--- config.mk ---
export PLATFORM = ihp-sg13g2
export DESIGN_NAME = mem_arbiter_flat
export DESIGN_NICKNAME = d
export VERILOG_FILES = /design/src/rtl/mem_arbiter_if.sv /design/src/rtl/mem_arbiter.sv /design/src/flat_wrapper.sv
export SDC_FILE = /design/constraint.sdc
export NUM_CORES = 1
export LEC_CHECK = 0
export ABC_AREA = 1
export BUFFER_PORTS_ARGS = -buffer_cell sg13g2_buf_4
export CAP_MARGIN = 20
export CORE_AREA = 18 18 207 210
export CTS_CLUSTER_SIZE = 6
export DETAILED_ROUTE_END_ITERATION = 8
export DIE_AREA = 0 0 225 228
export RECOVER_POWER = 100
export SYNTH_ARGS = -nofsm -noshare
export SYNTH_HDL_FRONTEND = slang
export SYNTH_SLANG_ARGS = --single-unit
--- constraint.sdc ---
create_clock -name clk -period 4.3 [get_ports clk]
set_input_delay 0.43 -clock clk [delete_from_list [all_inputs] [get_ports clk]]
set_output_delay 0.43 -clock clk [all_outputs]
set_load 0.01 [all_outputs]
--- src/rtl/mem_arbiter_if.sv ---
// mem_arbiter_if
//   Groups every signal that the arbiter exchanges with the core and with the memory-side decoder.
//   clk and rst_n are not carried here.
//
//   Handshake semantics, identical for the I and D core ports:
//     - The requester raises *_req and holds its address and write fields stable.
//     - The arbiter answers with a single-cycle *_ready pulse. *_rdata and *_err are valid only in that
//       cycle.
//     - On the memory side, mem_cs marks an active access and mem_* stay constant while it is high.
//     - The target completes the access by raising mem_ready for one cycle while mem_cs=1.
//
//   Modports:
//     slave  : the arbiter's view. Core requests and memory responses are inputs; core responses and
//              memory commands are outputs.
//     master : the environment's view, driving the core requests and the memory responses.
interface mem_arbiter_if;
    logic        i_req;
    logic [31:0] i_addr;
    logic [31:0] i_rdata;
    logic        i_ready;
    logic        i_err;

    logic        d_req;
    logic        d_we;
    logic [31:0] d_addr;
    logic [31:0] d_wdata;
    logic [3:0]  d_wstrb;
    logic [31:0] d_rdata;
    logic        d_ready;
    logic        d_err;

    logic        mem_cs;
    logic        mem_we;
    logic [31:0] mem_addr;
    logic [31:0] mem_wdata;
    logic [3:0]  mem_wstrb;
    logic [31:0] mem_rdata;
    logic        mem_ready;

    modport slave (
        input  i_req, i_addr, d_req, d_we, d_addr, d_wdata, d_wstrb, mem_rdata, mem_ready,
        output i_rdata, i_ready, i_err, d_rdata, d_ready, d_err,
               mem_cs, mem_we, mem_addr, mem_wdata, mem_wstrb
    );

    modport master (
        output i_req, i_addr, d_req, d_we, d_addr, d_wdata, d_wstrb, mem_rdata, mem_ready,
        input  i_rdata, i_ready, i_err, d_rdata, d_ready, d_err,
               mem_cs, mem_we, mem_addr, mem_wdata, mem_wstrb
    );
endinterface

--- src/rtl/mem_arbiter.sv ---
// mem_arbiter
//   Shares one 32-bit memory-side port between the instruction-fetch port (I) and the load/store port
//   (D). Arbitration is two-way round-robin with a registered grant, so at most one transaction is in
//   flight at any time. A per-transaction timeout aborts an access whose target never answers; the
//   aborted transaction returns ERR_DATA with *_err=1.
//
//   Ports:
//     clk       : system clock, rising edge
//     rst_n     : asynchronous active-low reset
//     bus       : mem_arbiter_if.slave, carrying the core I/D ports and the memory-side port
//     dbg_state : current FSM state (0=IDLE, 1=BUSY, 2=RESP)
//
//   Parameters:
//     TIMEOUT  : maximum number of BUSY cycles before the access is aborted; 0 disables the timeout
//     ERR_DATA : read data returned on a timed-out transaction
module mem_arbiter #(
    parameter int unsigned TIMEOUT  = 255,
    parameter logic [31:0] ERR_DATA = 32'hDEADBEEF
) (
    input  logic               clk,
    input  logic               rst_n,
    mem_arbiter_if.slave       bus,
    output logic [1:0]         dbg_state
);

    typedef enum logic [1:0] {
        IDLE = 2'd0,
        BUSY = 2'd1,
        RESP = 2'd2
    } state_t;

    state_t      state;
    state_t      state_nxt;
    logic        grant_d;   // 1 = the D port owns the current transaction
    logic        last_d;    // 1 = the most recent grant went to D
    logic [31:0] tcnt;
    logic        pick_d;
    logic        take;
    logic        tout;

    // On a tie, the port that did not win last time is served.
    assign take   = bus.i_req || bus.d_req;
    assign pick_d = bus.d_req && (!bus.i_req || !last_d);

    // tcnt counts completed BUSY cycles. The abort therefore fires in BUSY cycle number TIMEOUT.
    assign tout   = (TIMEOUT != 0) && (tcnt == TIMEOUT - 32'd1);

    assign dbg_state = state;

    always_ff @(posedge clk or negedge rst_n) begin
        if (!rst_n) state <= IDLE;
        else        state <= state_nxt;
    end

    always_comb begin
        state_nxt = state;
        case (state)
            IDLE:    if (take) state_nxt = BUSY;
            BUSY:    if (bus.mem_ready || tout) state_nxt = RESP;
            RESP:    state_nxt = IDLE;
            default: state_nxt = IDLE;
        endcase
    end

    always_ff @(posedge clk or negedge rst_n) begin
        if (!rst_n) begin
            grant_d       <= 1'b0;
            last_d        <= 1'b1;
            tcnt          <= '0;
            bus.mem_cs    <= 1'b0;
            bus.mem_we    <= 1'b0;
            bus.mem_addr  <= '0;
            bus.mem_wdata <= '0;
            bus.mem_wstrb <= '0;
            bus.i_rdata   <= '0;
            bus.i_ready   <= 1'b0;
            bus.i_err     <= 1'b0;
            bus.d_rdata   <= '0;
            bus.d_ready   <= 1'b0;
            bus.d_err     <= 1'b0;
        end else begin
            case (state)
                IDLE: begin
                    tcnt <= '0;
                    if (take) begin
                        grant_d    <= pick_d;
                        last_d     <= pick_d;
                        bus.mem_cs <= 1'b1;
                        if (pick_d) begin
                            bus.mem_we    <= bus.d_we;
                            bus.mem_addr  <= bus.d_addr;
                            bus.mem_wdata <= bus.d_wdata;
                            bus.mem_wstrb <= bus.d_wstrb;
                        end else begin
                            bus.mem_we    <= 1'b0;
                            bus.mem_addr  <= bus.i_addr;
                            bus.mem_wdata <= '0;
                            bus.mem_wstrb <= '0;
                        end
                    end
                end
                BUSY: begin
                    if (bus.mem_ready || tout) begin
                        // A real mem_ready takes priority over a timeout in the same cycle.
                        bus.mem_cs <= 1'b0;
                        bus.mem_we <= 1'b0;
                        if (grant_d) begin
                            bus.d_ready <= 1'b1;
                            bus.d_err   <= !bus.mem_ready;
                            bus.d_rdata <= bus.mem_ready ? bus.mem_rdata : ERR_DATA;
                        end else begin
                            bus.i_ready <= 1'b1;
                            bus.i_err   <= !bus.mem_ready;
                            bus.i_rdata <= bus.mem_ready ? bus.mem_rdata : ERR_DATA;
                        end
                    end else begin
                        tcnt <= tcnt + 32'd1;
                    end
                end
                RESP: begin
                    // The ready pulse ends here. rdata is left holding its captured value.
                    tcnt        <= '0;
                    bus.i_ready <= 1'b0;
                    bus.i_err   <= 1'b0;
                    bus.d_ready <= 1'b0;
                    bus.d_err   <= 1'b0;
                end
                default: begin
                    tcnt <= '0;
                end
            endcase
        end
    end

endmodule

--- src/flat_wrapper.sv ---
// flat-port wrapper written by rule: the top's interface ports become plain ports
module mem_arbiter_flat 
#(
    parameter int unsigned TIMEOUT  = 255,
    parameter logic [31:0] ERR_DATA = 32'hDEADBEEF
)
  (clk, rst_n, dbg_state, bus_i_req, bus_i_addr, bus_d_req, bus_d_we, bus_d_addr, bus_d_wdata, bus_d_wstrb, bus_mem_rdata, bus_mem_ready, bus_i_rdata, bus_i_ready, bus_i_err, bus_d_rdata, bus_d_ready, bus_d_err, bus_mem_cs, bus_mem_we, bus_mem_addr, bus_mem_wdata, bus_mem_wstrb);
  mem_arbiter_if bus_i ();
  input  logic clk;
  input  logic rst_n;
  output logic [1:0] dbg_state;
  input wire logic [$bits(bus_i.i_req)-1:0] bus_i_req;
  input wire logic [$bits(bus_i.i_addr)-1:0] bus_i_addr;
  input wire logic [$bits(bus_i.d_req)-1:0] bus_d_req;
  input wire logic [$bits(bus_i.d_we)-1:0] bus_d_we;
  input wire logic [$bits(bus_i.d_addr)-1:0] bus_d_addr;
  input wire logic [$bits(bus_i.d_wdata)-1:0] bus_d_wdata;
  input wire logic [$bits(bus_i.d_wstrb)-1:0] bus_d_wstrb;
  input wire logic [$bits(bus_i.mem_rdata)-1:0] bus_mem_rdata;
  input wire logic [$bits(bus_i.mem_ready)-1:0] bus_mem_ready;
  output wire logic [$bits(bus_i.i_rdata)-1:0] bus_i_rdata;
  output wire logic [$bits(bus_i.i_ready)-1:0] bus_i_ready;
  output wire logic [$bits(bus_i.i_err)-1:0] bus_i_err;
  output wire logic [$bits(bus_i.d_rdata)-1:0] bus_d_rdata;
  output wire logic [$bits(bus_i.d_ready)-1:0] bus_d_ready;
  output wire logic [$bits(bus_i.d_err)-1:0] bus_d_err;
  output wire logic [$bits(bus_i.mem_cs)-1:0] bus_mem_cs;
  output wire logic [$bits(bus_i.mem_we)-1:0] bus_mem_we;
  output wire logic [$bits(bus_i.mem_addr)-1:0] bus_mem_addr;
  output wire logic [$bits(bus_i.mem_wdata)-1:0] bus_mem_wdata;
  output wire logic [$bits(bus_i.mem_wstrb)-1:0] bus_mem_wstrb;
  assign bus_i.i_req = bus_i_req;
  assign bus_i.i_addr = bus_i_addr;
  assign bus_i.d_req = bus_d_req;
  assign bus_i.d_we = bus_d_we;
  assign bus_i.d_addr = bus_d_addr;
  assign bus_i.d_wdata = bus_d_wdata;
  assign bus_i.d_wstrb = bus_d_wstrb;
  assign bus_i.mem_rdata = bus_mem_rdata;
  assign bus_i.mem_ready = bus_mem_ready;
  assign bus_i_rdata = bus_i.i_rdata;
  assign bus_i_ready = bus_i.i_ready;
  assign bus_i_err = bus_i.i_err;
  assign bus_d_rdata = bus_i.d_rdata;
  assign bus_d_ready = bus_i.d_ready;
  assign bus_d_err = bus_i.d_err;
  assign bus_mem_cs = bus_i.mem_cs;
  assign bus_mem_we = bus_i.mem_we;
  assign bus_mem_addr = bus_i.mem_addr;
  assign bus_mem_wdata = bus_i.mem_wdata;
  assign bus_mem_wstrb = bus_i.mem_wstrb;
  mem_arbiter #(.TIMEOUT(TIMEOUT), .ERR_DATA(ERR_DATA)) u_core (.clk(clk), .rst_n(rst_n), .bus(bus_i), .dbg_state(dbg_state));
endmodule
==> run metrics, run 1 <==
Yosys warnings=1; H-Tree Depth=5; Final Power=6.23 mW; fillers=2028; area leader, netlist=dfrbpq_1; postcts setup bufs=0; final core occ=0.531; critical path type=register to register; max-fanout violation count=1; core area=35700 um^2; max cap viols=0; most frequent cell after synthesis=nand2_1; status=finished with violations; Layout Nets=1351; Initial Utilization=0.386; vias in the first global route=7338; top_reg_cell synth=dfrbpq_1; CP top delay family=simple AND/OR/NAND/NOR gates; min cycle time layout=2260 ps; share of cells above drive strength 1=0.153; Area Growth Syn to Fin=37.4%; Crit. End Element=register; Reg2Reg Setup Slack=2040 ps; clock-pin slew on the worst setup and hold paths=30 ps; Tap Count=0; main area contributors after synthesis=dfrbpq_1 (62%), nand2_1 (10%), nor2_1 (5.8%), a21oi_1 (4.9%), o21ai_1 (4.6%); Vias=6703; IO buf count=277; Iter 0 DRT Violations=244; LEAKAGE=1170 nW; Worst path slowest cell=nor3_1; sequential area share after synthesis=0.619; worst hold path class=input port to register; synth unique cells=22; DR WL/cell=27.4 um; RD Place Congestion=0.621; fmax=0.442 GHz; Worst Max-Slew Pin Slew=463 ps; CTS tree=built; Commonest cells post-synth=nand2_1 (190), dfrbpq_1 (174), nor2_1 (111); WP buf/inv=0; Post-Syn Nets=978; Vias/cell=5.47; cell area after synthesis=13800 um^2; total I/O pin count=278; Root Buffer Master=buf_8; clk_skew=6.24 ps; DIE AREA=51300 um^2; Post-route DRC=0; Final Max Tran Viols=0; Tcrit/Tclk final=0.526; Metal4 WL=375 um; initial antenna violation count=0; First-pass DRT Iterations=4; Final TNS setup=0 ps; cell row count=50; largest net degree at the start of global routing=17; CP arrival=2510 ps; # hold bufs at CTS=0; violated checks=max-fanout violations; CTS buffer count=49; CTS Sinks=174; Fin. Hold Viols=0; Die Y=228 um; final-report setup violation count=0; Pwr Density=329 nW/um^2; CP Launch Type=register; CP Data Required Time=4550 ps; antenna-violating nets left=0; worst-path fanout max=6; Yosys top cell area share=0.619; Die W=225 um; Post-Synthesis Cells=840; worst vdd ir=5.22 mV; slew margin rel.=0.815; first-pass GRT wire length=51300 um; clock latency on the worst-skew pair=370 ps; gr ovfl total=0; CP Cell Sequence=nand2_1, nor3_1, nand3_1, nor3_1, nand4_1, nor3_1, nand3_1, nand2b_1, nor2b_2; Metal2 wire length=15800 um; RSZ-0062 raised after global routing=false; ANT cells=0; Seq cells post-synth=174; dpl hpwl=27400 um; CTS max path bufs=3; slowest stage delay, CP=380 ps; Total Routing Usage GR=0.0870; final WL=33600 um; Avg Cell Area, Syn=16.4 um^2; # resized after CTS=0; cell mode on critical path=nor3_1; DR WL Metal3=17400 um
[area by class of cell]
| class | instances | area (um^2) | area share |
|---|---|---|---|
| inverter | 82 | 448 | 0.0237 |
| clock buffer | 49 | 1500 | 0.0795 |
| multi-input combinational | 542 | 4410 | 0.233 |
| clock inverter | 14 | 76.2 | 0.00403 |
| sequential | 174 | 8520 | 0.451 |
| timing repair buffer | 364 | 3960 | 0.209 |
[per-stage QoR]
step / hold slack (ps) / setup WS, ps / std cells / cell area (um^2)
CTS: 209 / 2370 / 1225 / 19700
finish: 235 / 2040 / 1225 / 18900
global placement: 280 / 2410 / 1162 / 18100
floorplan: 274 / 2930 / 840 / 13800
detailed placement: 284 / 2350 / 1162 / 18100
global route: 210 / 1720 / 1225 / 18900
[final timing paths]
| kind | from | end | cells after the start |
|---|---|---|---|
| setup reg to reg | u_core.tcnt[0]$_DFFE_PN0P_ | u_core.tcnt[31]$_DFFE_PN0P_ | 9 |
| hold / removal | bus_d_wdata[31] | u_core.bus.mem_wdata[31]$_DFFE_PN0P_ | 3 |
| max in group asynchronous | rst_n | u_core.bus.i_rdata[6]$_DFFE_PN0P_ | 6 |
| setup / recovery | u_core.tcnt[0]$_DFFE_PN0P_ | u_core.tcnt[31]$_DFFE_PN0P_ | 9 |
| hold reg to reg | u_core.bus.mem_wstrb[2]$_DFFE_PN0P_ | u_core.bus.mem_wstrb[2]$_DFFE_PN0P_ | 2 |
| min in group asynchronous | rst_n | u_core.bus.mem_addr[10]$_DFFE_PN0P_ | 1 |
[worst min-delay path, stage by stage]
cell	delay, ps
buf_4	60
inv_1	30
o21ai_1	50
[state kept, by name (all words and copies together), names as in the netlist, 2 cells and up]
register and count:
u_core.tcnt 32, u_core.bus.d_rdata 32, u_core.bus.mem_wdata 32, u_core.bus.i_rdata 32, u_core.dbg_state 2, u_core.bus.mem_wstrb 4, u_core.bus.mem_addr 32
[layout by cell type (no fill, tap or decap)]
master | synthesis | layout
a21o_1 | 3 | 3
a21oi_1 | 74 | 74
a22oi_1 | 1 | 1
buf_1 | 29 | 183
buf_16 | 0 | 16
buf_4 | 3 | 136
buf_8 | 0 | 33
dfrbpq_1 | 174 | 174
dlygate4sd2_1 | 0 | 45
inv_1 | 81 | 95
inv_2 | 1 | 1
nand2_1 | 190 | 192
nand2b_1 | 6 | 6
nand3_1 | 57 | 57
nand3b_1 | 3 | 3
nand4_1 | 5 | 5
nor2_1 | 111 | 114
nor2b_1 | 0 | 1
nor2b_2 | 2 | 1
nor3_1 | 4 | 7
nor4_1 | 8 | 8
o21ai_1 | 70 | 70
[logic make-up (layout without fill, tap and decap cells)]
kind of cell | after synthesis | count (layout) | synth area share
simple gates | 394 | 394 | 0.225
buf+inv | 124 | 509 | 0.0576
flops | 174 | 174 | 0.619
compound gates | 148 | 148 | 0.0984
[power breakdown]
group | switching [mW] | internal [mW]
Clock | 0.528 | 1.11
Combinational | 0.797 | 0.573
Sequential | 0.193 | 3.03
Total | 1.52 | 4.71
[per-layer routing]
metal / share of wire / GRT usage / up-vias
Metal5: 0.00033 / 0 / -
Metal1: - / - / 3593
Metal4: 0.011 / 0 / 2
Metal2: 0.47 / 0.189 / 3046
Metal3: 0.52 / 0.161 / 62
No activity file was read; power rests on OpenSTA's default activity.
==> inputs of run 2 (changes only) <==
- clock period: 4.3 -> 2.1 ns (I/O delays scaled with it)
==> run 2 against run 1 <==
The run still ends with max-fanout violations unresolved. Largest power group unchanged. Core utilization is 1.6 points higher. Sequential power is 100% higher. Register-to-register slack worse by 1700 ps. First-iteration DRC count is 0.41% lower. Combinational power is 110% higher. Critical path type unchanged. Critical endpoint unchanged. Die area stayed put. Wire length is 3.1% higher. Clock skew is 1.5 ps lower.
==> run metrics, run 2 (synthesis gave the netlist of run 1 again) <==
status=finished with violations; violated checks=max-fanout violations; Iter 0 DRT Violations=243 (-0.41%); first-pass GRT wire length=53300 um (+3.7%); crit path launch=u_core.tcnt[0]$_DFFE_PN0P_; CTS max path bufs=3 (unchanged); worst-path fanout max=6 (unchanged); Tcrit/Tclk final=0.851 (+0.325); ANT cells=0 (unchanged); leading cell type in the layout, fill and taps excluded=buf_1; Final Max Tran Viols=0 (unchanged); H-Tree Depth=5 (unchanged); min cycle time layout=1790 ps (-475 ps); Post-route DRC=0 (unchanged); DR WL Metal3=17300 um (-0.66%); commonest cells after routing, fill and taps aside=buf_1 (196), nand2_1 (191), dfrbpq_1 (174); gr ovfl total=0 (unchanged); CP Launch Type=register; worst hold path class=input port to register; CP arrival=2030 ps (-480 ps); share of cells above drive strength 1=0.152 (-0.000994); R2R Path End=u_core.tcnt[31]$_DFFE_PN0P_; Die W=225 um (unchanged); Metal2 wire length=16900 um (+6.8%); Fin. Hold Viols=0 (unchanged); Reg2Reg Setup Slack=310 ps (-1730 ps); Pwr Density=657 nW/um^2 (+99%); dpl hpwl=27400 um (about the same); hold endpoint=u_core.bus.mem_wdata[1]$_DFFE_PN0P_; CTS tree=built; Area Growth Syn to Fin=41.6%; fmax=0.560 GHz (+27%); cell row count=50 (unchanged); Metal3 usage=0.159 (-0.00252); final core occ=0.547 (+0.0163); Metal4 WL=464 um (+24%); R2R cell count=9 (unchanged); clock latency on the worst-skew pair=370 ps (about the same); postcts setup bufs=0 (unchanged); initial antenna violation count=0 (unchanged); Root Buffer Master=buf_8; Vias/cell=5.48 (+0.11%); clk_skew=4.71 ps (-1.53 ps); CTS buffer count=49 (unchanged); global-route Metal4 utilization=0 (unchanged); total I/O pin count=278 (unchanged); Crit. End Element=register; max-fanout violation count=1 (unchanged); Die Y=228 um (unchanged); Final TNS setup=0 ps (unchanged); worst vdd ir=12.3 mV (+140%); gr busiest metal=Metal2; critical path type=register to register; Vias=6935 (+3.5%); RR Startpoint=u_core.tcnt[0]$_DFFE_PN0P_; CTS Sinks=174 (unchanged); DIE AREA=51300 um^2 (unchanged); largest net degree at the start of global routing=17 (unchanged); LEAKAGE=1150 nW (-1.7%); Initial Utilization=0.386 (unchanged); hold_sp=bus_d_wdata[1]; slew margin rel.=0.863 (+0.0476); hold slack=21.0 ps (-214 ps); First-pass DRT Iterations=4 (unchanged); RD Place Congestion=0.631 (+1.6%); final WL=34700 um (+3.1%); Total Routing Usage GR=0.0903 (+0.00328); Layout Nets=1392 (+3.0%); IO buf count=277 (unchanged); Worst Max-Slew Pin Slew=343 ps (-119 ps); vias in the first global route=7558 (+3.0%); Tap Count=0 (unchanged); hold depth=3 (unchanged); final-report setup violation count=0 (unchanged); max cap viols=0 (unchanged); antenna-violating nets left=0 (unchanged); RSZ-0062 raised after global routing=false; CP Data Required Time=2350 ps (-2200 ps); # resized after CTS=0 (unchanged); Metal2 Resource Use GR=0.207 (+0.0184); DR WL/cell=27.4 um (-0.26%); clock-pin slew on the worst setup and hold paths=30 ps (about the same); core area=35700 um^2 (unchanged)
run 2: cell types whose count changed in the layout (fill, tap and decap cells not counted), moves of 2 or more:
cell,before,now
dlygate4sd3_1,0,35
buf_1,183,196
dlygate4sd2_1,45,37
nor3_1,7,5
nor3_2,0,2
run 2: stage by stage:
stage | area [um^2] | setup WS [ps] | instances | total power, mW
after global routing | 19500 | 115 | 1266 | 13.4
final | 19500 | 313 | 1266 | 12.8
after floorplan | 13800 | 733 | 840 | 7.88
after CTS | 20300 | 384 | 1265 | 13.6
after detailed placement | 18100 | 409 | 1168 | 10.2
after global placement | 18100 | 444 | 1168 | 10.1
run 2: power by group:
group | switching, mW | internal (mW) | total (mW)
Clock | 1.08 | 2.28 | 3.36
Combinational | 1.65 | 1.19 | 2.84
Sequential | 0.408 | 6.20 | 6.60
Total | 3.14 | 9.66 | 12.8
run 2: worst max path at each step:
stage,depth (start not counted),endpoint
floorplan,11,u_core.tcnt[30]$_DFFE_PN0P_
global placement,11,u_core.bus.i_rdata[11]$_DFFE_PN0P_
detailed placement,11,u_core.tcnt[1]$_DFFE_PN0P_
CTS,11,u_core.bus.i_rdata[11]$_DFFE_PN0P_
global route,10,u_core.tcnt[25]$_DFFE_PN0P_
finish,9,u_core.tcnt[31]$_DFFE_PN0P_
run 2: worst max-delay path, stage by stage, from the launching register on:
cell,delay [ps]
dfrbpq_1,230
nand2_2,90
nor3_1,240
nand3_1,170
nor3_2,200
nand4_1,310
nor3_2,170
nand3_1,110
nand2b_1,50
nor2b_2,90
run 2: final cells by class:
cell class | count | area, um^2
Timing Repair Buffer | 405 | 4510
Fill cell | 1980 | 16200
Clock buffer | 49 | 1500
Sequential cell | 174 | 8520
Inverter | 82 | 448
Clock inverter | 14 | 76.2
Multi-Input combinational cell | 542 | 4430
run 2: timing repair:
item,CTS,global route
hold endpoints to repair,34,1
endpoints found under the setup margin,0,0
hold buffers,34,1
run 2: layer usage:
layer,up-vias,share of wire
Metal5,-,0
Metal4,0,0.013
Metal3,74,0.50
Metal2,3181,0.49
Metal1,3680,-
==> inputs of run 3 (changes only) <==
- ABC_AREA: 1 -> unset
- CORE_AREA: 18 18 207 210 -> 18 18 208 211
- DIE_AREA: 0 0 225 228 -> 0 0 226 229
==> run 3 against run 2 <==
The run still ends with max-fanout violations unresolved. Largest cell class unchanged. Count of clock-buffer cells in the layout did not move. Cell count fell by 7.3%. Global-route usage decreased by 0.37 points.
==> run metrics, run 3 <==
RSZ-0062 raised after global routing=false; Seq cells post-synth=174 (unchanged); vias in the first global route=7139 (-5.5%); CTS buffer count=49 (unchanged); hold depth=3 (unchanged); top_reg_cell synth=dfrbpq_1; max cap viols=0 (unchanged); fin area=19600 um^2 (+0.51%); CP arrival=2010 ps (-20 ps); fmax=0.569 GHz (+1.7%); Vias=6820 (-1.7%); clk_skew=9.29 ps (+4.57 ps); Root Buffer Master=buf_8; Total Routing Usage GR=0.0866 (-0.00366); Pwr Density=642 nW/um^2 (-2.2%); leading cell type in the layout, fill and taps excluded=buf_1; Metal4 WL=991 um (+110%); worst-path fanout max=7 (+1); initial antenna violation count=0 (unchanged); max-fanout violation count=1 (unchanged); Post-Syn Nets=881 (-9.9%); Metal2 wire length=18400 um (+9.0%); Worst Max-Slew Pin Slew=407 ps (+63.1 ps); final-report setup violation count=0 (unchanged); DR WL/cell=29.5 um (+7.6%); final non-filler cell total=1174 (-7.3%); Yosys warnings=1 (unchanged); cell row count=50 (unchanged); Final TNS setup=0 ps (unchanged); share of cells above drive strength 1=0.168 (+0.0161); antenna-violating nets left=0 (unchanged); ANT cells=0 (unchanged); Fin. Hold Viols=0 (unchanged); First-pass DRT Iterations=5 (+1); highest routed layer=Metal5; Area Growth Syn to Fin=41.7% (about the same); Post-route DRC=0 (unchanged); core area=35800 um^2 (+0.51%); CTS tree=built; Avg Cell Area, Syn=18.6 um^2 (+14%); RD Place Congestion=0.590 (-6.5%); largest net degree at the start of global routing=17 (unchanged); Vias/cell=5.81 (+6.0%); Commonest cells post-synth=dfrbpq_1 (174), inv_1 (120), a22oi_1 (116); final WL=34600 um (-0.19%); commonest cells after routing, fill and taps aside=buf_1 (187), dfrbpq_1 (174), buf_4 (136); synth unique cells=33 (+50%); Die W=226 um (+0.44%); Final Max Tran Viols=0 (unchanged); worst vdd ir=16.3 mV (+32%); first-pass GRT wire length=51600 um (-3.1%); cell area after synthesis=13800 um^2 (+0.45%); CP Data Required Time=2360 ps (about the same); most frequent cell after synthesis=dfrbpq_1; min cycle time layout=1760 ps (-29.5 ps); dpl hpwl=26700 um (-2.6%); DR WL Metal3=15200 um (-12%); sequential area share after synthesis=0.616 (-0.00257); CTS max path bufs=3 (unchanged); slew margin rel.=0.838 (-0.0252); main area contributors after synthesis=dfrbpq_1 (62%), a22oi_1 (9.1%), inv_1 (4.7%), nand2_1 (4.3%), buf_8 (2.2%); Post-Synthesis Cells=743 (-12%); gr ovfl total=0 (unchanged); CP Launch Type=register; LEAKAGE=1170 nW (+1.5%); Layout Nets=1300 (-6.6%); clock latency on the worst-skew pair=370 ps (about the same); Yosys top cell area share=0.616 (-0.00257); clock-pin slew on the worst setup and hold paths=30 ps (about the same); R2R cell count=7 (-2); H-Tree Depth=5 (unchanged); worst hold path class=input port to register; Placed Cells=1052 (-9.9%); Tcrit/Tclk final=0.837 (-0.0140); status=finished with violations; area leader, netlist=dfrbpq_1; Iter 0 DRT Violations=425 (+75%); Crit. End Element=register; Placed Area=17900 um^2 (-1.3%); CTS Sinks=174 (unchanged); Tap Count=0 (unchanged); critical path type=register to register; Initial Utilization=0.386 (about the same); violated checks=max-fanout violations; total I/O pin count=278 (unchanged); Die Y=229 um (+0.44%); IO buf count=277 (unchanged); DIE AREA=51800 um^2 (+0.88%)
run 3: cell count changes after synthesis, moves of 12 or more:
cell / change
a21o_1: +15
a21oi_1: -68
a22oi_1: +115
and2_1: +23
buf_8: +13
inv_1: +39
nand2_1: -108
nand3_1: -47
nor2_1: -72
o21ai_1: -57
xor2_1: +12
run 3: critical path: stages (launching register included):
cell	delay, ps
dfrbpq_1	200
nor4_1	240
nand4_1	220
nor4_2	300
o21ai_1	200
buf_1	180
buf_1	160
a21o_1	140
run 3: final cells by class:
type | count | area, um^2
inverter | 120 | 653
fill | 1943 | 16200
sequential | 174 | 8520
clock buffer | 49 | 1500
clock inverter | 14 | 76.2
timing repair buffer | 420 | 4840
multi-input combinational | 397 | 4010
run 3: per-stage QoR:
stage                      util  hold WS, ps  total power, mW  worst slack [ps]
after global placement    0.500          275             9.80               432
after floorplan               -          288             7.83               815
after global routing      0.547         1.11             13.2               140
final                     0.547         20.7             12.6               342
after detailed placement  0.500          278             9.84               400
after CTS                 0.568        0.429             13.3               411
run 3: cell families (layout without fill, tap and decap cells):
family / Yosys count / in the layout / share of synthesized area
and+or+nand+nor: 217 / 217 / 0.143
DFF: 174 / 174 / 0.616
buffers and inverters: 172 / 603 / 0.0910
AOI/OAI and AO/OA: 153 / 153 / 0.120
xor gates and xnor gates: 21 / 21 / 0.0220
muxes: 6 / 6 / 0.00787
run 3: worst paths after layout:
path | to | startpoint | slack [ps]
worst max-delay path | u_core.bus.i_rdata[8]$_DFFE_PN0P_ | u_core.tcnt[18]$_DFFE_PN0P_ | 340
worst min register to register | u_core.bus.i_rdata[3]$_DFFE_PN0P_ | u_core.bus.i_rdata[3]$_DFFE_PN0P_ | 280
max in group asynchronous | u_core.tcnt[29]$_DFFE_PN0P_ | rst_n | 1140
worst max register to register | u_core.bus.i_rdata[8]$_DFFE_PN0P_ | u_core.tcnt[18]$_DFFE_PN0P_ | 340
worst min-delay path | u_core.bus.mem_wdata[25]$_DFFE_PN0P_ | bus_d_wdata[25] | 20
min in group asynchronous | u_core.bus.d_rdata[4]$_DFFE_PN0P_ | rst_n | 160
run 3: per-layer routing:
metal   vias to the layer above  track usage
Metal1                     3483            -
Metal2                     3185        0.217
Metal3                      148        0.137
Metal4                        4      0.00198
Metal5                        -            0
run 3: power breakdown:
group / internal, mW / switching, mW
sequential: 6.06 / 0.378
clock: 2.28 / 1.08
combinational: 1.23 / 1.56
run 3: timing repair:
action,4_1_cts,5_1_grt
hold buffers,54,5
hold endpoints to repair,54,5
setup buffers,0,0
gates resized for setup,0,0
